==> src/rtl/cordic_nco_feeder.sv <==
// rtl/cordic_nco_feeder.sv - burst NCO that folds, pre-scales and issues CORDIC rotation requests
module cordic_nco_feeder #(
   parameter int KINV  = 19898,
   parameter int CNT_W = 16
) (
   input  logic             CLK,
   input  logic             RST,
   input  logic [15:0]      cfg_freq,
   input  logic [15:0]      cfg_phase0,
   input  logic [14:0]      cfg_amp,
   input  logic [CNT_W-1:0] cfg_len,
   input  logic             start,
   output logic             busy,
   output logic             done,
   output logic [47:0]      request_put,
   output logic             EN_request_put,
   input  logic             RDY_request_put
);

   localparam logic [0:0]  S_IDLE = 1'b0;
   localparam logic [0:0]  S_RUN  = 1'b1;
   localparam logic [14:0] KINV_C = KINV[14:0];

   logic [0:0]       state;
   logic [15:0]      phase;
   logic [15:0]      freq;
   logic [14:0]      xs;
   logic [CNT_W-1:0] remaining;
   logic [31:0]      out_xz;
   logic [29:0]      prod;
   logic [14:0]      cfg_xs;

   assign prod   = {15'd0, cfg_amp} * {15'd0, KINV_C};
   assign cfg_xs = prod[29:15];

   // Quadrants 01/10 are rotated by pi and the sign moved onto x so |z| <= pi/2.
   function automatic logic [31:0] fold(input logic [15:0] p, input logic [14:0] a);
      logic [15:0] xv;
      xv = {1'b0, a};
      if (p[15] ^ p[14])
         return {-xv, p ^ 16'h8000};
      else
         return {xv, p};
   endfunction

   assign busy           = (state == S_RUN);
   assign EN_request_put = (state == S_RUN) && RDY_request_put;
   assign request_put    = {out_xz[31:16], 16'h0000, out_xz[15:0]};

   always_ff @(posedge CLK or posedge RST) begin
      if (RST) begin
         state     <= S_IDLE;
         phase     <= '0;
         freq      <= '0;
         xs        <= '0;
         remaining <= '0;
         out_xz    <= '0;
         done      <= 1'b0;
      end else begin
         done <= 1'b0;
         case (state)
            S_IDLE: begin
               // A start coinciding with the done pulse belongs to the finished burst.
               if (start && !done) begin
                  if (cfg_len == '0) begin
                     done <= 1'b1;
                  end else begin
                     freq      <= cfg_freq;
                     xs        <= cfg_xs;
                     remaining <= cfg_len;
                     out_xz    <= fold(cfg_phase0, cfg_xs);
                     phase     <= cfg_phase0 + cfg_freq;
                     state     <= S_RUN;
                  end
               end
            end
            default: begin
               if (RDY_request_put) begin
                  if (remaining > CNT_W'(1)) begin
                     out_xz    <= fold(phase, xs);
                     phase     <= phase + freq;
                     remaining <= remaining - CNT_W'(1);
                  end else begin
                     done  <= 1'b1;
                     state <= S_IDLE;
                  end
               end
            end
         endcase
      end
   end

endmodule
==> config.mk <==
export PLATFORM = ihp-sg13g2
export DESIGN_NAME = cordic_nco_feeder
export DESIGN_NICKNAME = d
export VERILOG_FILES = /design/src/rtl/cordic_nco_feeder.sv
export SDC_FILE = /design/constraint.sdc
export NUM_CORES = 1
export LEC_CHECK = 0
export ABC_AREA = 1
export BUFFER_PORTS_ARGS = -buffer_cell sg13g2_buf_2
export CORE_ASPECT_RATIO = 0.75
export CORE_MARGIN = 24
export CORE_UTILIZATION = 35
export DETAILED_ROUTE_END_ITERATION = 6
export MAX_ROUTING_LAYER = Metal4
export SETUP_SLACK_MARGIN = 0.02
export SYNTH_ARGS = -nofsm -noshare
export SYNTH_HDL_FRONTEND = slang
export SYNTH_SLANG_ARGS = --single-unit
==> constraint.sdc <==
create_clock -name CLK -period 4.95 [get_ports CLK]
set_input_delay 0.99 -clock CLK [delete_from_list [all_inputs] [get_ports CLK]]
set_output_delay 0.99 -clock CLK [all_outputs]
set_load 0.02 [all_outputs]
==> reports/qor.csv, run 1 <==
stage,metric,value,unit
detailed_routing,Metal3 routed WL,22810,um
worst_setup_path,max incr delay on CP,0.22,ns
cells_and_area,n_diodes,0,
clock_network,clk buf depth,2,
die,I/O pin total,118,
sta,min Tclk post-route,4.504,ns
sta,Fin. Hold Viols,0,
worst_setup_path,"Req. time, crit path",5.04,ns
synth,distinct cell type count after synthesis,35,
die,die area,88780,um2
sta,Slew @ Worst Pin,0.4192,ns
synth,dominant synthesized flop cell,dfrbpq_1,
die,Die Ht,264.1,um
clock_network,CTS Buf Count,17,
detailed_routing,Initial DRT Pass Iterations,5,
cells_and_area,Nets,2205,
synth,Yosys top cell by area,dfrbpq_1,
synth,most common cell in the netlist,nand2_1,
synth,commonest cells in the synthesized netlist,"393 x nand2_1, 231 x inv_1, 192 x a21oi_1",
synth,Yosys top cell area share,21.58,%
detailed_routing,post-route ant nets,0,
power_and_ir_drop,clock share of power,12.2,%
cells_and_area,Fill cells,4103,
synth,mux cell area share after synthesis,1.498,%
die,TAP cells,0,
worst_setup_path,Worst Path Max Fanout,8,
detailed_routing,DRT Metal2 WL,24840,um
sta,period utilization,91.00,%
placed_design,final RePlAce weighted congestion,0.6241,
worst_setup_path,Crit-path slowest cell,nand3_1,
hold_path,type of the tightest min-delay check,flop to flop,
synth,yosys warns,1,
sta,Slew Limit Fails,0,
global_route,total gr overflow,0,
synth,syn_area_per_cell,10.88,um2
synth,"Seq/Total Area, Yosys",21.58,%
clock_network,CTS sink count,96,
global_route,vias in the first global route,12730,
synth,Mapped Cells,2004,
clock_network,hold buffer count at CTS,0,
status,failing checks,max-fanout violations,
power_and_ir_drop,Max IR drop VDD,13930,uV
power_and_ir_drop,Int Power,3.349,mW
clock_network,"Clk Latency, worst-skew pair",0.21,ns
worst_setup_path,critical path type,input pin to flop,
die,die width,336.2,um
clock_network,H-tree levels,4,
detailed_routing,vias after detailed routing,12590,
worst_setup_path,Setup crit end kind,flop,
global_route,first-pass GRT wire length,77720,um
synth,Yosys reg bits,96,
global_route,Total GRT Usage,9.867,%
die,core area,60960,um2
detailed_routing,DR WL Metal4,1217,um
sta,# setup viols final,0,
worst_setup_path,most frequent CP cell,nand3_1,
flow_run,max cap viols,0,
sta,Final TNS setup,0,ns
clock_network,CTS root buf,buf_16,
detailed_routing,Iteration-0 DRC Markers,687,
cells_and_area,Syn-to-layout area delta,6.576,%
power_and_ir_drop,switching pwr,2.637,mW
placed_design,dpl hpwl,41510,um
power_and_ir_drop,switching part of the total,44.03,%
sta,max-fanout violation count,1,
die,standard-cell rows,56,
sta,Hold WS,0.2977,ns
power_and_ir_drop,Leakage,2442,nW
global_route,initial antenna violation count,0,
synth,post-synthesis compound-gate area fraction,15.59,%
sta,max_slew headroom,83.28,%
detailed_routing,Top Layer Used,Metal4,
detailed_routing,WL per Instance,22.88,um
die,initial core utilization,35.75,%
global_route,largest net degree at the start of global routing,17,
sta,clock skew,0.004584,ns
synth,xor and xnor area share after synthesis,10.12,%
detailed_routing,vias per cell,5.893,
cells_and_area,final core utilization,38.10,%
sta,Max Clock Freq,222.0,MHz
detailed_routing,# DRC,0,
synth,largest family of logic cells by synthesized area,simple AND/OR/NAND/NOR gates,
status,status,finished with violations,
power_and_ir_drop,Comb pwr share,58.6,%
power_and_ir_drop,P per Cell Area,257.8,nW/um2
power_and_ir_drop,part of the power in registers,29.2,%
cells_and_area,share of layout cells above drive strength 1,13.39,%
placed_design,number of port buffers,101,
detailed_routing,WL final,48870,um
sta,RSZ-0062 raised after global routing,no,
worst_setup_path,CP Launch Type,input pin,
worst_setup_path,crit path DAT,4.60,ns
synth,mapped cell area,21800,um2
synth,post-synthesis simple-gate area fraction,39.09,%
clock_network,"Reg clk slew, reported paths",0.03,ns
clock_network,CTS tree,built,
synth,largest cells by area after synthesis,"dfrbpq_1 22%, nand2_1 13%, a21oi_1 8.0%",
[state kept, by name, summed over array words and instances (netlist names)]
name and flops:
busy 1, done 1, freq 16, out_xz 31, phase 16, remaining 16, xs 15
[path summary, 6_finish.rpt]
kind	depth (start not counted)	slack (ns)	startpoint	end
setup / recovery	36	0.45	cfg_amp[6]	out_xz[30]$_DFFE_PP0P_
hold / removal	2	0.30	out_xz[2]$_DFFE_PP0P_	out_xz[2]$_DFFE_PP0P_
setup reg to reg	29	1.67	remaining[0]$_DFFE_PP0P_	out_xz[16]$_DFFE_PP0P_
hold reg to reg	2	0.30	out_xz[2]$_DFFE_PP0P_	out_xz[2]$_DFFE_PP0P_
max in group asynchronous	6	2.80	RST	out_xz[3]$_DFFE_PP0P_
min in group asynchronous	2	1.08	RST	out_xz[28]$_DFFE_PP0P_
[cell usage in the layout, fill, tap and decap left out, drive strengths merged]
| cell | count |
|---|---|
| a22oi | 19 |
| o21ai | 112 |
| nor3 | 12 |
| buf | 220 |
| a221oi | 1 |
| nor4 | 8 |
| nand3 | 189 |
| a21oi | 206 |
| nor2 | 198 |
| xnor2 | 110 |
| nand4 | 4 |
| and3 | 1 |
| nand2b | 59 |
| or2 | 6 |
| nand2 | 487 |
| xor2 | 42 |
| inv | 257 |
| and2 | 9 |
| nand3b | 12 |
| nor2b | 37 |
| tielo | 16 |
| mux2 | 18 |
| a21o | 17 |
| dfrbpq | 96 |
[layer usage]
layer | vias up | track usage (%)
Metal1 | 6680 | -
Metal2 | 5673 | 16.57
Metal3 | 234 | 12.29
Metal4 | 0 | 0.08205
Metal5 | - | -
[critical path, delay by kind of cell]
kind                   cells  cell delay [ns]
AO/OA/AOI/OAI              2             0.16
buffers and inverters      6             0.51
AND/OR/NAND/NOR           27             2.78
XOR/XNOR                   1             0.13
[cell type report]
| cell class | count | area (um2) | share of cell area, % |
|---|---|---|---|
| inverter | 257 | 1475 | 6.350 |
| multi-input combinational | 1547 | 14460 | 62.24 |
| clock buffer | 17 | 771.1 | 3.320 |
| tie | 16 | 116.1 | 0.4999 |
| sequential | 96 | 4703 | 20.25 |
| timing repair buffer | 203 | 1706 | 7.342 |
[through the flow]
step,setup WS (ns),instances,power [mW],area [um2]
2_1_floorplan,1.012,2019,4.428,21910
3_3_place_gp,0.2515,2100,5.114,22270
3_5_place_dp,0.1274,2100,5.200,22270
4_1_cts,0.3680,2117,5.956,23040
5_1_grt,0.02334,2136,6.527,23230
6_report,0.4456,2136,5.988,23230
[power groups by stage]
stage | combinational [mW] | sequential, mW | clock (mW)
6_report | 3.51 | 1.75 | 0.733
2_1_floorplan | 2.68 | 1.75 | 0
4_1_cts | 3.47 | 1.75 | 0.741
3_3_place_gp | 3.37 | 1.75 | 0
3_5_place_dp | 3.44 | 1.76 | 0
5_1_grt | 3.98 | 1.78 | 0.768
[logic make-up after synthesis]
family | count (synthesis)
flip-flops | 96
XOR/XNOR | 152
multiplexers | 18
other | 1
AND/OR/NAND/NOR | 1022
buffers and inverters | 360
AO/OA/AOI/OAI | 355
[timing repair]
item / 4_1_cts / 5_1_grt
gates resized for setup: 0 / 3
setup buffers: 0 / 19
endpoints found under the hold margin: 0 / 0
endpoints found under the setup margin: 0 / 5
Note: power is estimated with default switching activity, not from simulation.
==> inputs of run 2 (changes only) <==
BUFFER_PORTS_ARGS = unset   (was -buffer_cell sg13g2_buf_2)
DONT_BUFFER_PORTS = 1   (was unset)
==> run 2 against run 1 <==
Net effect:
- the run still ends with max-fanout violations unresolved
- sequential share of layout area rose by 1.1 points
- first-iteration DRC count fell by 18%
- power fell by 2.3%
- clock skew rose by 0.00072 ns
==> reports/qor.csv, run 2 (same netlist as run 1, synthesis figures left out) <==
stage,metric,value,unit,change
sta,Fin. Hold Viols,0,,unchanged
clock_network,"Reg clk slew, reported paths",0.03,ns,about the same
cells_and_area,Reg area,4703,um2,unchanged
global_route,first-pass GRT wire length,75660,um,-2.6%
cells_and_area,"commonest non-fill, non-tap cell in the layout",nand2_1,,
cells_and_area,Nets,2072,,-6.0%
worst_setup_path,critical path type,input pin to flop,,
detailed_routing,Initial DRT Pass Iterations,5,,unchanged
clock_network,hold buffer count at CTS,0,,unchanged
worst_setup_path,Worst Path Max Fanout,8,,unchanged
global_route,total gr overflow,0,,unchanged
die,core area,60960,um2,unchanged
cells_and_area,Syn-to-layout area delta,1.049,%,
die,die width,336.2,um,unchanged
cells_and_area,"commonest cells after routing, fill and taps aside","393 x nand2_1, 231 x inv_1, 192 x a21oi_1",,
clock_network,"Clk Latency, worst-skew pair",0.21,ns,about the same
worst_setup_path,CP Launch Type,input pin,,
cells_and_area,multi-input logic area,14450,um2,about the same
detailed_routing,Metal3 routed WL,22930,um,+0.53%
detailed_routing,WL per Instance,24.12,um,+5.4%
die,Die Ht,264.1,um,unchanged
power_and_ir_drop,Leakage,2513,nW,+2.9%
sta,Hold WS,0.2967,ns,-0.001014 ns
clock_network,# Post-CTS Setup Buffers,0,,unchanged
worst_setup_path,"Req. time, crit path",5.03,ns,about the same
clock_network,CTS tree,built,,
placed_design,number of port buffers,0,,-100%
placed_design,cell area after placement,21250,um2,-4.5%
detailed_routing,DRT Metal2 WL,24200,um,-2.6%
cells_and_area,largest reg by FF count,out_xz,,
global_route,initial antenna violation count,0,,unchanged
die,standard-cell rows,56,,unchanged
detailed_routing,# DRC,0,,unchanged
worst_setup_path,crit path DAT,4.64,ns,+0.04 ns
worst_setup_path,Crit-path slowest cell,nand2_1,,
flow_run,max cap viols,0,,unchanged
power_and_ir_drop,P per Cell Area,265.5,nW/um2,+3.0%
sta,Slew @ Worst Pin,0.3299,ns,-0.08926 ns
placed_design,dpl hpwl,40990,um,-1.3%
sta,Max Clock Freq,219.6,MHz,-1.1%
die,initial core utilization,35.75,%,unchanged
cells_and_area,n_diodes,0,,unchanged
detailed_routing,Iteration-0 DRC Markers,566,,-18%
sta,period utilization,91.98,%,+0.98 points
die,TAP cells,0,,unchanged
global_route,vias in the first global route,12050,,-5.3%
clock_network,H-tree levels,4,,unchanged
global_route,largest net degree at the start of global routing,17,,unchanged
die,die area,88780,um2,unchanged
sta,RSZ-0062 raised after global routing,no,,
status,failing checks,max-fanout violations,,
placed_design,DP Worst Slack,0.2973,ns,+0.1699 ns
sta,# setup viols final,0,,unchanged
cells_and_area,max reg flops,31,,unchanged
cells_and_area,share of layout cells above drive strength 1,8.537,%,-4.9 points
detailed_routing,DR WL Metal4,1176,um,-3.4%
power_and_ir_drop,Max IR drop VDD,7191,uV,-48%
worst_setup_path,Setup crit end kind,flop,,
worst_setup_path,most frequent CP cell,nand3_1,,
detailed_routing,post-route ant nets,0,,unchanged
detailed_routing,WL final,48310,um,-1.2%
hold_path,type of the tightest min-delay check,flop to flop,,
die,I/O pin total,118,,unchanged
sta,min Tclk post-route,4.553,ns,+0.04866 ns
global_route,Total GRT Usage,9.713,%,-0.15 points
clock_network,CTS Buf Count,17,,unchanged
detailed_routing,vias per cell,6.077,,+3.1%
sta,Final TNS setup,0,ns,unchanged
cells_and_area,Fill cells,4081,,-0.54%
detailed_routing,vias after detailed routing,12170,,-3.3%
placed_design,final RePlAce weighted congestion,0.5994,,-4.0%
sta,clock skew,0.005300,ns,+0.0007162 ns
clock_network,Post-CTS Resized,0,,unchanged
sta,max-fanout violation count,1,,unchanged
cells_and_area,design area,22030,um2,-5.2%
worst_setup_path,max incr delay on CP,0.26,ns,+0.04 ns
status,status,finished with violations,,
sta,max_slew headroom,86.84,%,+3.6 points
sta,worst setup margin,0.3970,ns,-0.04866 ns
sta,Slew Limit Fails,0,,unchanged
clock_network,clk buf depth,2,,unchanged
clock_network,CTS sink count,96,,unchanged
clock_network,CTS root buf,buf_16,,
## run 2: cell count changes in the layout (fill, tap and decap cells not counted), sizes merged
cell / delta
buf: -133
## run 2: worst max-delay path, delay by kind of cell
family | cells | cell delay (ns)
and+or+nand+nor | 25 | 2.82
AOI/OAI and AO/OA | 4 | 0.46
buffers and inverters | 5 | 0.37
## run 2: area by class of cell
type | instances | share of cell area (%)
Multi-Input combinational cell | 1547 | 65.61
Inverter | 257 | 6.697
Clock buffer | 17 | 3.501
Timing Repair Buffer | 70 | 2.307
Sequential cell | 96 | 21.35
Tie cell | 16 | 0.5272
## run 2: stage by stage
stage	utilization (%)	std cells	total power, mW
after global routing	36.13	2003	6.338
after floorplan	-	2019	4.428
after detailed placement	34.86	1986	5.094
after global placement	34.86	1986	5.008
after CTS	36.13	2003	5.850
final	36.13	2003	5.848
## run 2: path summary, 6_finish.rpt
check	startpoint	to	slack (ns)	depth (start not counted)
min in group asynchronous	RST	phase[11]$_DFFE_PP0P_	1.07	1
setup / recovery	cfg_amp[2]	out_xz[28]$_DFFE_PP0P_	0.40	34
max in group asynchronous	RST	phase[0]$_DFFE_PP0P_	2.98	5
hold / removal	freq[5]$_DFFE_PP0P_	freq[5]$_DFFE_PP0P_	0.30	2
hold reg to reg	freq[5]$_DFFE_PP0P_	freq[5]$_DFFE_PP0P_	0.30	2
setup reg to reg	remaining[1]$_DFFE_PP0P_	phase[12]$_DFFE_PP0P_	1.60	28
## run 2: power by group
group | switching [mW] | internal, mW
sequential | 0.282 | 1.56
clock | 0.240 | 0.495
combinational | 2.09 | 1.18
## run 2: metal layers
metal | global-route usage (%) | vias up | part of all wire, %
Metal3 | 12.18 | 232 | 47
Metal1 | - | 6401 | -
Metal4 | 0.1158 | 0 | 2.4
Metal5 | - | - | 0
Metal2 | 16.19 | 5540 | 50
